File: src/rtl/xnor_cmp_sched_pkg.sv
// xnor_ctrl_pkg: shared state encoding and width helpers for the XNOR compare scheduler
package xnor_ctrl_pkg;
  typedef enum logic [1:0] {IDLE = 2'd0, RUN = 2'd1, DONE = 2'd2} state_t;
  function automatic int clog2(input int v);
    int r = 0;
    while ((1 << r) < v) r++;
    return r;
  endfunction
  function automatic int cycles_of(input int w, input int l);
    return w / l;
  endfunction
  function automatic int idw_of(input int n);
    return clog2(n);
  endfunction
  function automatic int cw_of(input int w);
    return clog2(w + 1);
  endfunction
endpackage

File: src/rtl/xnor_cmp_sched_if.sv
// xnor_cmp_sched_if: requester-side request/operand bus and result bus of the scheduler
interface xnor_cmp_sched_if import xnor_ctrl_pkg::*; #(
  parameter int N_REQ = 4,
  parameter int WIDTH = 8
);
  localparam int IDW = idw_of(N_REQ);
  localparam int CW = cw_of(WIDTH);
  logic [N_REQ-1:0] req;
  logic [N_REQ*WIDTH-1:0] a_in;
  logic [N_REQ*WIDTH-1:0] b_in;
  logic [N_REQ-1:0] gnt;
  logic busy;
  logic res_valid;
  logic [IDW-1:0] res_id;
  logic [WIDTH-1:0] res_xnor;
  logic [CW-1:0] res_match;
  logic res_eq;
  modport master (
    output req, a_in, b_in,
    input gnt, busy, res_valid, res_id, res_xnor, res_match, res_eq
  );
  modport slave (
    input req, a_in, b_in,
    output gnt, busy, res_valid, res_id, res_xnor, res_match, res_eq
  );
endinterface

File: src/rtl/xnor_cmp_sched_rr_pick.sv
// rr_pick: combinational round-robin selector, first requester at or after ptr with wrap
module rr_pick #(
  parameter int N_REQ = 4,
  parameter int IDW = 2
) (
  input  logic [N_REQ-1:0] req,
  input  logic [IDW-1:0]   ptr,
  output logic             any_req,
  output logic [IDW-1:0]   sel_id
);
  logic [N_REQ-1:0] rot;
  logic [IDW-1:0] off;
  logic [IDW:0] sum;
  always_comb begin
    any_req = |req;
    rot = N_REQ'({req, req} >> ptr);
    off = '0;
    for (int i = N_REQ - 1; i >= 0; i--) off = rot[i] ? IDW'(i) : off;
    sum = {1'b0, ptr} + {1'b0, off};
    sel_id = IDW'(sum >= (IDW+1)'(N_REQ) ? sum - (IDW+1)'(N_REQ) : sum);
  end
endmodule

File: src/rtl/xnor_cmp_sched.sv
// xnor_cmp_sched: round-robin shared bit-sliced XNOR compare with popcount, LSB-first lanes
module xnor_cmp_sched import xnor_ctrl_pkg::*; #(
  parameter int N_REQ = 4,
  parameter int WIDTH = 8,
  parameter int LANES = 2
) (
  input logic clk,
  input logic rst,
  xnor_cmp_sched_if.slave bus
);
  localparam int CYCLES = cycles_of(WIDTH, LANES);
  localparam int IDW = idw_of(N_REQ);
  localparam int CW = cw_of(WIDTH);
  localparam int BW = cw_of(CYCLES);
  if (WIDTH % LANES != 0) begin : g_bad_lanes
    $error("WIDTH must be a multiple of LANES");
  end
  state_t state, state_n;
  logic [WIDTH-1:0] a_sh, b_sh, acc, acc_n;
  logic [CW-1:0] cnt, cnt_n, lane_cnt;
  logic [LANES-1:0] lane;
  logic [BW-1:0] beat;
  logic [IDW-1:0] ptr, id, sel_id;
  logic any_req, last;
  rr_pick #(.N_REQ(N_REQ), .IDW(IDW)) u_pick (
    .req(bus.req),
    .ptr(ptr),
    .any_req(any_req),
    .sel_id(sel_id)
  );
  always_comb begin
    lane = ~(a_sh[LANES-1:0] ^ b_sh[LANES-1:0]);
    lane_cnt = '0;
    for (int k = 0; k < LANES; k++) lane_cnt = lane_cnt + CW'(lane[k]);
    acc_n = acc | (WIDTH'(lane) << (int'(beat) * LANES));
    cnt_n = cnt + lane_cnt;
    last = beat == BW'(CYCLES - 1);
    state_n = state == IDLE ? (any_req ? RUN : IDLE) : state == RUN ? (last ? DONE : RUN) : IDLE;
  end
  always_ff @(posedge clk) begin
    if (rst) state <= IDLE;
    else state <= state_n;
  end
  assign bus.busy = state != IDLE;
  always_ff @(posedge clk) begin
    if (rst) begin
      a_sh <= '0;
      b_sh <= '0;
      acc <= '0;
      cnt <= '0;
      beat <= '0;
      id <= '0;
      ptr <= '0;
      bus.gnt <= '0;
      bus.res_valid <= 1'b0;
      bus.res_id <= '0;
      bus.res_xnor <= '0;
      bus.res_match <= '0;
      bus.res_eq <= 1'b0;
    end else begin
      bus.gnt <= '0;
      bus.res_valid <= 1'b0;
      if (state == IDLE && any_req) begin
        a_sh <= WIDTH'(bus.a_in >> (int'(sel_id) * WIDTH));
        b_sh <= WIDTH'(bus.b_in >> (int'(sel_id) * WIDTH));
        id <= sel_id;
        beat <= '0;
        acc <= '0;
        cnt <= '0;
        bus.gnt <= N_REQ'(1) << sel_id;
      end
      if (state == RUN) begin
        a_sh <= a_sh >> LANES;
        b_sh <= b_sh >> LANES;
        acc <= acc_n;
        cnt <= cnt_n;
        beat <= beat + 1'b1;
        if (last) begin
          bus.res_valid <= 1'b1;
          bus.res_id <= id;
          bus.res_xnor <= acc_n;
          bus.res_match <= cnt_n;
          bus.res_eq <= cnt_n == CW'(WIDTH);
        end
      end
      if (state == DONE) ptr <= id == IDW'(N_REQ - 1) ? '0 : id + 1'b1;
    end
  end
endmodule

File: src/flat_wrapper.sv
// flat-port wrapper written by rule: the top's interface ports become plain ports
module xnor_cmp_sched_flat import xnor_ctrl_pkg::*;
#(
  parameter int N_REQ = 4,
  parameter int WIDTH = 8,
  parameter int LANES = 2
)
  (clk, rst, bus_req, bus_a_in, bus_b_in, bus_gnt, bus_busy, bus_res_valid, bus_res_id, bus_res_xnor, bus_res_match, bus_res_eq);
  xnor_cmp_sched_if #(.N_REQ(N_REQ), .WIDTH(WIDTH)) bus_i ();
  input logic clk;
  input logic rst;
  input wire logic [$bits(bus_i.req)-1:0] bus_req;
  input wire logic [$bits(bus_i.a_in)-1:0] bus_a_in;
  input wire logic [$bits(bus_i.b_in)-1:0] bus_b_in;
  output wire logic [$bits(bus_i.gnt)-1:0] bus_gnt;
  output wire logic [$bits(bus_i.busy)-1:0] bus_busy;
  output wire logic [$bits(bus_i.res_valid)-1:0] bus_res_valid;
  output wire logic [$bits(bus_i.res_id)-1:0] bus_res_id;
  output wire logic [$bits(bus_i.res_xnor)-1:0] bus_res_xnor;
  output wire logic [$bits(bus_i.res_match)-1:0] bus_res_match;
  output wire logic [$bits(bus_i.res_eq)-1:0] bus_res_eq;
  assign bus_i.req = bus_req;
  assign bus_i.a_in = bus_a_in;
  assign bus_i.b_in = bus_b_in;
  assign bus_gnt = bus_i.gnt;
  assign bus_busy = bus_i.busy;
  assign bus_res_valid = bus_i.res_valid;
  assign bus_res_id = bus_i.res_id;
  assign bus_res_xnor = bus_i.res_xnor;
  assign bus_res_match = bus_i.res_match;
  assign bus_res_eq = bus_i.res_eq;
  xnor_cmp_sched #(.N_REQ(N_REQ), .WIDTH(WIDTH), .LANES(LANES)) u_core (.clk(clk), .rst(rst), .bus(bus_i));
endmodule
File: config.mk
export PLATFORM = ihp-sg13g2
export DESIGN_NAME = xnor_cmp_sched_flat
export DESIGN_NICKNAME = d
export VERILOG_FILES = /design/src/rtl/xnor_cmp_sched_pkg.sv /design/src/rtl/xnor_cmp_sched_if.sv /design/src/rtl/xnor_cmp_sched_rr_pick.sv /design/src/rtl/xnor_cmp_sched.sv /design/src/flat_wrapper.sv
export SDC_FILE = /design/constraint.sdc
export NUM_CORES = 1
export LEC_CHECK = 0
export BUFFER_PORTS_ARGS = -buffer_cell sg13g2_buf_4
export CAP_MARGIN = 10
export CORE_UTILIZATION = 55
export CTS_CLUSTER_DIAMETER = 30
export CTS_CLUSTER_SIZE = 5
export DETAILED_ROUTE_END_ITERATION = 12
export MAX_ROUTING_LAYER = Metal4
export PLACE_DENSITY_LB_ADDON = 0.25
export SYNTH_ARGS = -nofsm -noshare
export SYNTH_HDL_FRONTEND = slang
export SYNTH_HIERARCHICAL = 1
export SYNTH_SLANG_ARGS = --single-unit
export TNS_END_PERCENT = 5
File: constraint.sdc
create_clock -name clk -period 3.8 [get_ports clk]
set_input_delay 0.19 -clock clk [delete_from_list [all_inputs] [get_ports clk]]
set_output_delay 0.19 -clock clk [all_outputs]
set_load 0.03 [all_outputs]
# Word level (Yosys, flattened, before mapping)
# Index checks and enable logic that the tools add are counted.
word_totals:
  output_inout_bits: 21
  elab_cells: 68
  input_bits: 70
  ff_bits: 57
op_classes:
  magnitude_cmp: 1
  eq_ne: 5
  mux: 21
  n_reduce_logical: 9
  add_sub_neg: 6
  shift: 5
  bitwise_logic: 5
op_table:
  columns: ["operator", "n"]
  rows:
  - ["$shr A32 B5 Y8", 2]
  - ["$mux W6", 4]
  - ["$mux W2", 9]
  - ["$mux W8", 2]
  - ["$mux W4", 2]
  - ["$or A8 B8 Y8", 1]
  - ["$shl A2 B4 Y8", 1]
  - ["$shr A8 B2 Y4", 1]
  - ["$mux W3", 2]
  - ["$reduce_or A2 Y1", 3]
  - ["$add A4 B4 Y4", 1]
  - ["$eq A2 B2 Y1 const B", 2]
  - ["$eq A4 B4 Y1 const B", 1]
  - ["$reduce_bool A2 Y1", 2]
  - ["$reduce_or A4 Y1", 1]
  - ["$shl A1 B2 Y4 const A", 1]
  - ["$add A2 B2 Y3", 1]
  - ["$add A3 B1 Y3 const B", 1]
  - ["$eq A3 B2 Y1 const B", 1]
  - ["$ge A3 B3 Y1 const B", 1]
  - ["$add A1 B1 Y2", 1]
  - ["$add A2 B1 Y2 const B", 1]
  - ["$eq A2 B1 Y1 const B", 1]
  - ["$logic_not A2 Y1", 1]
  - ["7 further kinds", 9]

# Longest topological paths before layout
# Gate-level depths: netlist of run 1.
logic_depth:
  depth_word: 11
  depth_mapped: 9
  mapped_depth_nobuf: 7

# By module
# Netlist of run 1, hierarchy kept.
by_module_without_submodules:
  columns: ["mod", "cells_each", "n_inst", "area_each_um2", "seq_area_each_um2"]
  rows:
  - ["xnor_cmp_sched", 293, 1, 5324.5, 2743.4]
  - ["rr_pick", 17, 1, 154.2, 0.0]

# Least setup slack after synthesis of run 1
# No wires, ideal clock.
synth_timing:
  kind: "input port to flip-flop"
  from: "input bus_req[2]"
  to: "register u_core.b_sh[1]"
  required_ns: 3.674
  path_stages: 9
  setup_time_ns: 0.126
  setup_slack_ns: 2.494
  t_arrival_ns: 1.180
  n_path_buf: 2
  path_cell_list: "nor2b_1 o21ai_1 o21ai_1 nor2_1 buf_1 buf_1 mux4_1 nand2_1 a21oi_1"
synth_via:
  elab_chain_len: 11
  word_cells_on_any_way: 15
  cone_classes: "add/sub: 2; order compare: 1; shift: 2; mux: 7; reduce/logical: 3"
synth_lines:
  columns: ["element", "line_no", "source"]
  rows:
  - ["start, declared", "flat_wrapper.sv:12", "input wire logic [$bits(bus_i.req)-1:0] bus_req;"]
  - ["$shr A8 B2 Y4 (*)", "xnor_cmp_sched_rr_pick.sv:16", "rot = N_REQ'({req, req} >> ptr);"]
  - ["$mux W2 (3 in a row)", "xnor_cmp_sched_rr_pick.sv:18", "for (int i = N_REQ - 1; i >= 0; i--) off = rot[i] ? IDW'(i) : off;"]
  - ["$mux W2 (*)", "xnor_cmp_sched_rr_pick.sv:18", null]
  - ["$add A2 B2 Y3 (*)", "xnor_cmp_sched_rr_pick.sv:19", "sum = {1'b0, ptr} + {1'b0, off};"]
  - ["$ge A3 B3 Y1 or $sub A2 B1 Y2 (tied branches)", "xnor_cmp_sched_rr_pick.sv:20", "sel_id = IDW'(sum >= (IDW+1)'(N_REQ) ? sum - (IDW+1)'(N_REQ) : sum);"]
  - ["$mux W2 (*)", "xnor_cmp_sched_rr_pick.sv:20", null]
  - ["net u_core.sel_id[0]", "xnor_cmp_sched.sv:23", "logic [IDW-1:0] ptr, id, sel_id;"]
  - ["$shr A32 B5 Y8 (*)", "xnor_cmp_sched.sv:65", "b_sh <= WIDTH'(bus.b_in >> (int'(sel_id) * WIDTH));"]
  - ["$mux W6 (*)", "xnor_cmp_sched.sv:63", "if (state == IDLE && any_req) begin"]
  - ["$mux W6 (*)", "xnor_cmp_sched.sv:72", "if (state == RUN) begin"]
  - ["end signal, assigned", "xnor_cmp_sched.sv:65", null]
  - ["end signal, assigned", "xnor_cmp_sched.sv:74", "b_sh <= b_sh >> LANES;"]
  - ["end, declared", "xnor_cmp_sched.sv:19", "logic [WIDTH-1:0] a_sh, b_sh, acc, acc_n;"]
# Mark *: on every way through the listed nets, which the timed path passes. The rest lies on a longest branch. The select of a mux whose other input is x is not followed.
# A chain may end at the register's enable or synchronous reset.

# Worst setup path after layout of run 1
layout_timing:
  from: "register u_core.ptr[1]"
  to: "register u_core.a_sh[7]"
layout_via:
  elab_chain_len: 9
  word_cells_on_any_way: 10
  cone_classes: "add/sub: 2; order compare: 1; shift: 2; mux: 5"
layout_lines:
  columns: ["element", "line_no", "source"]
  rows:
  - ["start, declared", "xnor_cmp_sched.sv:23", null]
  - ["start signal, assigned", "xnor_cmp_sched.sv:86", "if (state == DONE) ptr <= id == IDW'(N_REQ - 1) ? '0 : id + 1'b1;"]
  - ["$shr A8 B2 Y4", "xnor_cmp_sched_rr_pick.sv:16", null]
  - ["$mux W2 (4 in a row)", "xnor_cmp_sched_rr_pick.sv:18", null]
  - ["$add A2 B2 Y3 (*)", "xnor_cmp_sched_rr_pick.sv:19", null]
  - ["$ge A3 B3 Y1 or $sub A2 B1 Y2 (tied branches)", "xnor_cmp_sched_rr_pick.sv:20", null]
  - ["$mux W2 (*)", "xnor_cmp_sched_rr_pick.sv:20", null]
  - ["net u_core.sel_id[0]", "xnor_cmp_sched.sv:23", null]
  - ["$shr A32 B5 Y8 (*)", "xnor_cmp_sched.sv:64", "a_sh <= WIDTH'(bus.a_in >> (int'(sel_id) * WIDTH));"]
  - ["end signal, assigned", "xnor_cmp_sched.sv:64", null]
  - ["end signal, assigned", "xnor_cmp_sched.sv:73", "a_sh <= a_sh >> LANES;"]
  - ["end, declared", "xnor_cmp_sched.sv:19", null]
# Mark *: on every way through the listed nets, which the timed path passes. The rest lies on a longest branch.

==> run metrics, run 1 <==
Rel. slew slack=0.871; Startpoint Class=register; RSZ-0062 raised after global routing=no; top-area cell type share of the netlist area=0.501; wire per inst=23.8 microns; share of layout cells above drive strength 1=0.220; Layout area overhead=33.8%; largest area contributor in the netlist=dfrbpq_1; root buffer cell=buf_4; CP max stage cell=buf_1; clock-pin slew on the worst setup and hold paths=50 ps; CTS Sinks=56; cells along the critical path=nand2_1 > a22oi_1 > nor2_1 > nor2_1 > buf_1 > buf_1 > mux4_1 > nand2_1 > a21oi_1; Avg Inst Size Synth=17.7 sq um; Final Setup Violations=0; max-fanout violation count=0; Synth warnings=5; Max VDD drop=2.06 mV; Clock Path Buffers=2; Worst-Margin Slew=324 ps; htree depth=3; clock skew=3.76 ps; vias in the first global route=2853; Core ar.=0.00977 sq mm; worst skew pair latency=230 ps; dpl hpwl=9.39 mm; fmax=0.571 GHz; worst path arrival time=1860 ps; drt drc=0; Syn Inst Count=310; Top delay family on crit path=buffers and inverters; Seq cells post-synth=56; # Post-CTS Setup Buffers=0; routed wire length on Metal4=157 microns; period utilization=0.461; placed cell area=0.00720 sq mm; Max Slew Vio Count=0; I/O pins=91; Worst Setup End Kind=register; height of the die=135 microns; die area=0.0182 sq mm; Top FF cell, synth=dfrbpq_1; Layout Cells excl Fill=469; hold crit path type=in2reg; # fillers=425; die width=135 microns; TritonCTS buffer count=9; worst path bufs/invs=2; setup TNS=0 ps; crit path kind=reg2reg; grt ovf=0; Metal2 wire length=5.66 mm; gr usage total=0.121; drt pass-1 iters=4; Initial Util=0.561; synthesized cell area=0.00548 sq mm; tap cell count=0; initial antenna violation count=0; initial DRC count=214; port bufs=90; synth top area cells=dfrbpq_1 50%, mux4_1 11%, nand2_1 6.9%; Synth top cells by count=56 x dfrbpq_1, 52 x nand2_1, 40 x a21oi_1; post-CTS resize count=0; PnR worst setup slack=2050 ps; placed cell count=460; outcome=completed; Detail Route Antenna Nets=0; largest net degree at the start of global routing=9; Period minus WS final=1750 ps; P_leak=202 nW; Critical Path Fanout Max=7; vias per cell=5.58; TritonCTS clock tree=built; required time worst endpoint=3910 ps; number of max-cap violations=0; post-cts hold buffer count=0; pre-CTS setup slack=2020 ps; gpl congestion=0.747; pwr dens=166 mW/mm^2; via count=2616; most numerous cell in the Yosys netlist=dfrbpq_1; Final Instance Area=0.00733 sq mm; DR WL Metal3=5.34 mm; Cell Rows=26; WL final=11.2 mm; final hold violation count=0; layout net count=541; first-pass GRT wire length=17.7 mm; crit-path max cell delay=310 ps; sequential area share after synthesis=0.501; antenna cell count=0; synth unique cells=30
==> final timing paths <==
| check | from | endpoint | slack [ps] | depth (start not counted) |
|---|---|---|---|---|
| min | rst | u_core/bus.res_match[1] | 100 | 2 |
| max reg2reg | u_core/ptr[1] | u_core/a_sh[7] | 2050 | 9 |
| min reg2reg | u_core/acc[1] | u_core/bus.res_xnor[1] | 300 | 2 |
| max | u_core/ptr[1] | u_core/a_sh[7] | 2050 | 9 |
==> cell usage in the layout (no fill, tap or decap), drive strengths merged, types with 2 or more instances in the layout <==
cell,n
a22oi,22
nor3,9
nor2b,3
xnor2,9
a21oi,41
nand3,11
buf,126
nand2b,5
mux4,16
xor2,2
inv,9
nand3b,2
and3,2
nand2,53
tiehi,56
dfrbpq,56
o21ai,9
nor2,26
nor4,6
==> cell type report <==
class	instances	area [sq um]	share of cell area
multi-input cells	222	2500	0.341
repair buffers	117	1500	0.205
clock buffers	9	131	0.0178
inverters	9	49.0	0.00668
tie cells	56	406	0.0554
flip-flops and latches	56	2740	0.374
==> state kept, by name, summed over array words and instances, names as in the netlist, 2 cells and up <==
signal and flops:
u_core/a_sh 8, u_core/acc 8, u_core/b_sh 8, u_core/bus.res_xnor 8, u_core/bus.gnt 4, u_core/bus.res_match 4
u_core/cnt 4, u_core/beat 3, u_core/bus.res_id 2, u_core/id 2, u_core/ptr 2
==> metrics by stage <==
stage / hold slack, ps / utilization / power, mW
finish: 96.9 / 0.751 / 1.22
global route: 71.1 / 0.751 / 1.27
CTS: 88.5 / 0.751 / 1.23
detailed placement: 292 / 0.737 / 1.03
global placement: 283 / 0.737 / 1.02
floorplan: 255 / - / 0.958
==> cell families after synthesis <==
group,Yosys count,share of synthesized area
flops,56,0.501
xor+xnor,11,0.0291
simple gates,120,0.179
buf+inv,31,0.0421
other cells,1,0.00132
compound gates,74,0.133
mux,17,0.115
==> where the power goes <==
group / switching (mW) / internal (mW)
clock: 0.114 / 0.0873
sequential: 0.0119 / 0.828
combinational: 0.0877 / 0.0913
==> layer usage <==
layer	vias up	share of wire	GRT usage
Metal4	0	0.014	0.00104
Metal3	45	0.48	0.145
Metal5	-	0	-
Metal2	1144	0.51	0.210
Metal1	1427	-	-
==> worst reg2reg max path: stages, from the launching register on <==
cell and delay [ps]:
dfrbpq_1 260, nand2_1 80, a22oi_1 110, nor2_1 60, nor2_1 190, buf_1 220
buf_1 310, mux4_1 300, nand2_1 50, a21oi_1 60
(Power assumes the default switching activity.)
==> inputs of run 2 (changes only) <==
Settings changed: CORE_UTILIZATION 55 to 53.
Clock period 3.8 ns to 1.8 ns, I/O delays scaled along.
==> run metrics, run 2 (synthesis gave the netlist of run 1 again) <==
Layout area overhead=34.6%; height of the die=137 microns; fmax=0.686 GHz; Overall Power=2.57 mW; crit path kind=reg2reg; gpl congestion=0.736; CP max stage cell=dfrbpq_1; Initial Util=0.550; htree depth=3; Worst Setup End Kind=register; port bufs=90; Rel. slew slack=0.861; Critical Path Fanout Max=8; gr usage total=0.117; placed cell area=0.00723 sq mm; worst path arrival time=1560 ps; most common cell after layout, fill and taps aside=buf_4; outcome=completed; die width=137 microns; I/O pins=91; # Post-CTS Setup Buffers=0; P_leak=211 nW; Final Setup Violations=0; Startpoint Class=register; clock skew=6.04 ps; initial DRC count=129; wire per inst=23.4 microns; period utilization=0.810; WL final=11.1 mm; number of max-cap violations=0; worst skew pair latency=230 ps; Clock Path Buffers=2; Max VDD drop=2.50 mV; share of layout cells above drive strength 1=0.222; drt drc=0; # fillers=439; die area=0.0187 sq mm; Detail Route Antenna Nets=0; worst path bufs/invs=1; Core ar.=0.00995 sq mm; crit-path max cell delay=260 ps; Crit. path cell count=8; final hold violation count=0; via count=2620; Cell Rows=26; required time worst endpoint=1910 ps; layout net count=545; antenna cell count=0; Final Instance Area=0.00738 sq mm; drt pass-1 iters=4; setup TNS=0 ps; r2r worst-path depth=8; clock-pin slew on the worst setup and hold paths=50 ps; hold crit path type=in2reg; vias in the first global route=2790; Period minus WS final=1460 ps; tap cell count=0; Top delay family on crit path=simple AND/OR/NAND/NOR gates; Worst-Margin Slew=348 ps; pwr dens=349 mW/mm^2; cells along the critical path=nand2_1 > a22oi_1 > nor2_1 > nor2_1 > buf_4 > mux4_1 > nand2_1 > a21oi_1; TritonCTS clock tree=built; largest net degree at the start of global routing=9; CTS Sinks=56; Hold Path Depth=4; root buffer cell=buf_4; most frequent cells in the layout=100 x buf_4, 56 x dfrbpq_1, 56 x tiehi; max-fanout violation count=0; grt ovf=0; initial antenna violation count=0; dpl hpwl=9.36 mm; RSZ-0062 raised after global routing=no; first-pass GRT wire length=17.5 mm; TritonCTS buffer count=9; vias per cell=5.54; Max Slew Vio Count=0
==> run 2: cell count changes in the layout (fill, tap and decap cells not counted), sizes merged <==
cell,previous run,this run
buf,126,129
dlygate4sd3,0,1
==> run 2: final timing paths <==
check                              startpoint                endpoint  slack, ps
worst min register to register  u_core/acc[3]  u_core/bus.res_xnor[3]        300
worst min-delay path              bus_a_in[3]          u_core/a_sh[3]        210
worst max-delay path            u_core/ptr[1]          u_core/a_sh[2]        340
worst max register to register  u_core/ptr[1]          u_core/a_sh[2]        340
==> run 2: metrics by stage <==
step / hold slack (ps) / util / worst slack, ps / cells
6_report: 212 / 0.741 / 341 / 473
5_1_grt: 193 / 0.741 / 275 / 473
4_1_cts: 4.57 / 0.740 / 354 / 472
3_5_place_dp: 250 / 0.726 / 372 / 463
3_3_place_gp: 252 / 0.726 / 461 / 463
2_1_floorplan: 155 / - / 508 / 365
==> run 2: cell type report <==
type                       instances  area, sq um  share of cell area
tie                               56          406              0.0551
timing repair buffer             121         1550               0.210
sequential                        56         2740               0.372
clock buffer                       9          131              0.0177
inverter                           9         49.0             0.00664
multi-input combinational        222         2500               0.339
==> run 2: repair_timing <==
action | in CTS | in global routing
hold buffers | 0 | 1
endpoints found under the hold margin | 0 | 1
gates resized for setup | 0 | 0
setup endpoints to repair | 0 | 0
==> run 2: worst min-delay path: cells and delay by family <==
kind | cells | cell delay, ps
AO/OA/AOI/OAI | 1 | 50
multiplexers | 1 | 170
AND/OR/NAND/NOR | 1 | 40
buffers and inverters | 1 | 60
==> run 2: power by group <==
group | switching, mW | internal, mW
registers | 0.0253 | 1.75
logic | 0.183 | 0.195
clock network | 0.238 | 0.184
==> run 2: layer usage <==
metal | routed length (microns) | vias to the layer above | track usage
Metal1 | - | 1439 | -
Metal2 | 5560 | 1097 | 0.212
Metal3 | 5040 | 84 | 0.133
Metal4 | 493 | 0 | 0
Metal5 | 0 | - | -
==> inputs of run 3 (changes only) <==
Settings changed: ABC_AREA set to 1, CORE_UTILIZATION 53 to 54.
Clock period 1.8 ns to 1.46 ns, I/O delays scaled along.
==> run metrics, run 3 <==
worst path arrival time=1690 ps; grt ovf=0; Final Setup Violations=17; Startpoint Class=register; die width=138 microns; top-area cell type share of the netlist area=0.479; TritonCTS clock tree=built; CP max stage cell=dfrbpq_2; largest net degree at the start of global routing=9; vias per cell=5.38; gpl congestion=0.683; number of max-cap violations=0; period utilization=1.08; synth top area cells=dfrbpq_1 48%, a21oi_1 11%, o21ai_1 10%; P_leak=182 nW; Worst-Margin Slew=184 ps; Synth top cells by count=67 x a21oi_1, 63 x o21ai_1, 56 x dfrbpq_1; Cell Rows=26; Synth warnings=5; CP dominant cell by count=nand2_2; Syn Inst Count=404; sequential area share after synthesis=0.479; initial antenna violation count=0; Initial Util=0.568; height of the die=138 microns; Worst Setup End Kind=register; Metal2 wire length=7.98 mm; Overall Power=3.56 mW; crit path kind=reg2reg; largest area contributor in the netlist=dfrbpq_1; drt pass-1 iters=5; routed wire length on Metal4=525 microns; synth unique cells=26; I/O pins=91; most frequent cells in the layout=100 x buf_4, 63 x o21ai_1, 61 x a21oi_1; drt drc=0; RSZ-0062 raised after global routing=yes; clock-pin slew on the worst setup and hold paths=60 ps; outcome=complete, but fails checks; wire per inst=21.3 microns; port bufs=90; pre-CTS setup slack=-107 ps; violated checks=negative setup slack; Core ar.=0.0101 sq mm; Max Slew Vio Count=0; synthesized cell area=0.00573 sq mm; Rel. slew slack=0.927; GR Layer Usage Metal3=0.112; root buffer cell=buf_4; WL final=12.9 mm; TritonCTS buffer count=9; Seq cells post-synth=56; CTS Sinks=56; share of layout cells above drive strength 1=0.247; initial DRC count=233; cells along the critical path=inv_4 > nand2_2 > nand3_1 > nand2_2 > nand2b_1 > nand2_2 > nand3_1 > inv_2 > nor2_2 > buf_2 > buf_8 > buf_2 > nor2_1 > o21ai_1 > nand2_1 > a21oi_2; Period minus WS final=1570 ps; Top FF cell, synth=dfrbpq_1; DR WL Metal3=4.36 mm; GRT Metal4 Usage=0; die area=0.0190 sq mm; clock skew=8.25 ps; Clock Path Buffers=2; fmax=0.636 GHz; Avg Inst Size Synth=14.2 sq um; pwr dens=438 mW/mm^2; Detail Route Antenna Nets=0; antenna cell count=0; Layout area overhead=42.1%; GR peak layer=Metal2; required time worst endpoint=1570 ps; hold crit path type=in2reg; vias in the first global route=3146; htree depth=3; routing usage on Metal2=0.273; gr usage total=0.127; PnR worst setup slack=-113 ps; most numerous cell in the Yosys netlist=a21oi_1; worst skew pair latency=230 ps; max-fanout violation count=0; tap cell count=0; layout net count=668; Critical Path Fanout Max=7; most common cell after layout, fill and taps aside=buf_4; final hold violation count=0; via count=3242; crit-path max cell delay=240 ps; Max VDD drop=4.28 mV; dpl hpwl=10.5 mm; first-pass GRT wire length=20.2 mm
[run 3: cell types whose count changed in the layout (fill, tap and decap cells not counted), sizes merged, moves of 3 or more]
cell,change
mux4,-16
a22oi,-5
nor4,-6
inv,+38
o21ai,+54
buf,+36
nand2,-5
a21oi,+27
nand3,+6
mux2,+3
xnor2,-4
nor2,+7
[run 3: final timing paths]
path	startpoint	end	slack (ps)	cells past startpoint
worst max-delay path	u_core/ptr[0]	u_core/a_sh[2]	-110	16
worst min-delay path	bus_a_in[3]	u_core/a_sh[3]	130	5
worst max register to register	u_core/ptr[0]	u_core/a_sh[2]	-110	16
worst min register to register	u_core/acc[3]	u_core/acc[3]	300	2
[run 3: layout make-up]
cell class | instances | area [sq um]
clock buffers | 16 | 181
fillers | 428 | 1950
inverters | 47 | 281
multi-input cells | 278 | 2590
flip-flops and latches | 56 | 2750
tie cells | 56 | 406
repair buffers | 150 | 1940
[run 3: what timing repair did]
item / in CTS / in global routing
hold endpoints to repair: 1 / 0
endpoints found under the setup margin: 16 / 17
pin swaps: 4 / 8
resized for setup: 13 / 13
hold buffers: 1 / 0
setup buffers: 3 / 7
[run 3: cells by family after synthesis]
group | count (synthesis) | share of synthesized area
buffers and inverters | 69 | 0.0785
and+or+nand+nor | 120 | 0.173
AOI/OAI and AO/OA | 148 | 0.241
DFF | 56 | 0.479
other | 1 | 0.00127
muxes | 4 | 0.0127
xor gates and xnor gates | 6 | 0.0152
[run 3: critical path: cells and delay by family, from the launching register on]
| kind | cells | cell delay [ps] |
|---|---|---|
| and+or+nand+nor | 9 | 640 |
| buffers and inverters | 5 | 380 |
| DFF | 1 | 240 |
| AOI/OAI and AO/OA | 2 | 210 |
[run 3: where the power goes]
part / internal, mW / switching, mW / total (mW)
Sequential: 2.21 / 0.0471 / 2.25
Clock: 0.281 / 0.332 / 0.613
Combinational: 0.312 / 0.382 / 0.694
Total: 2.80 / 0.761 / 3.56
[run 3: metal layers]
metal   share of wire  vias to the layer above
Metal1              -                     1742
Metal5              0                        -
Metal3           0.34                      101
Metal2           0.62                     1399
Metal4          0.041                        0
[run 3: stage by stage]
stage	std cells	hold slack, ps	instance area [sq um]	utilization	TNS, ps
finish	603	129	8140	0.806	-563
global placement	576	234	7740	0.767	-149
global route	603	141	8140	0.806	-2880
detailed placement	576	239	7740	0.767	-1070
floorplan	459	220	6130	-	0
CTS	596	123	8010	0.793	-19.7
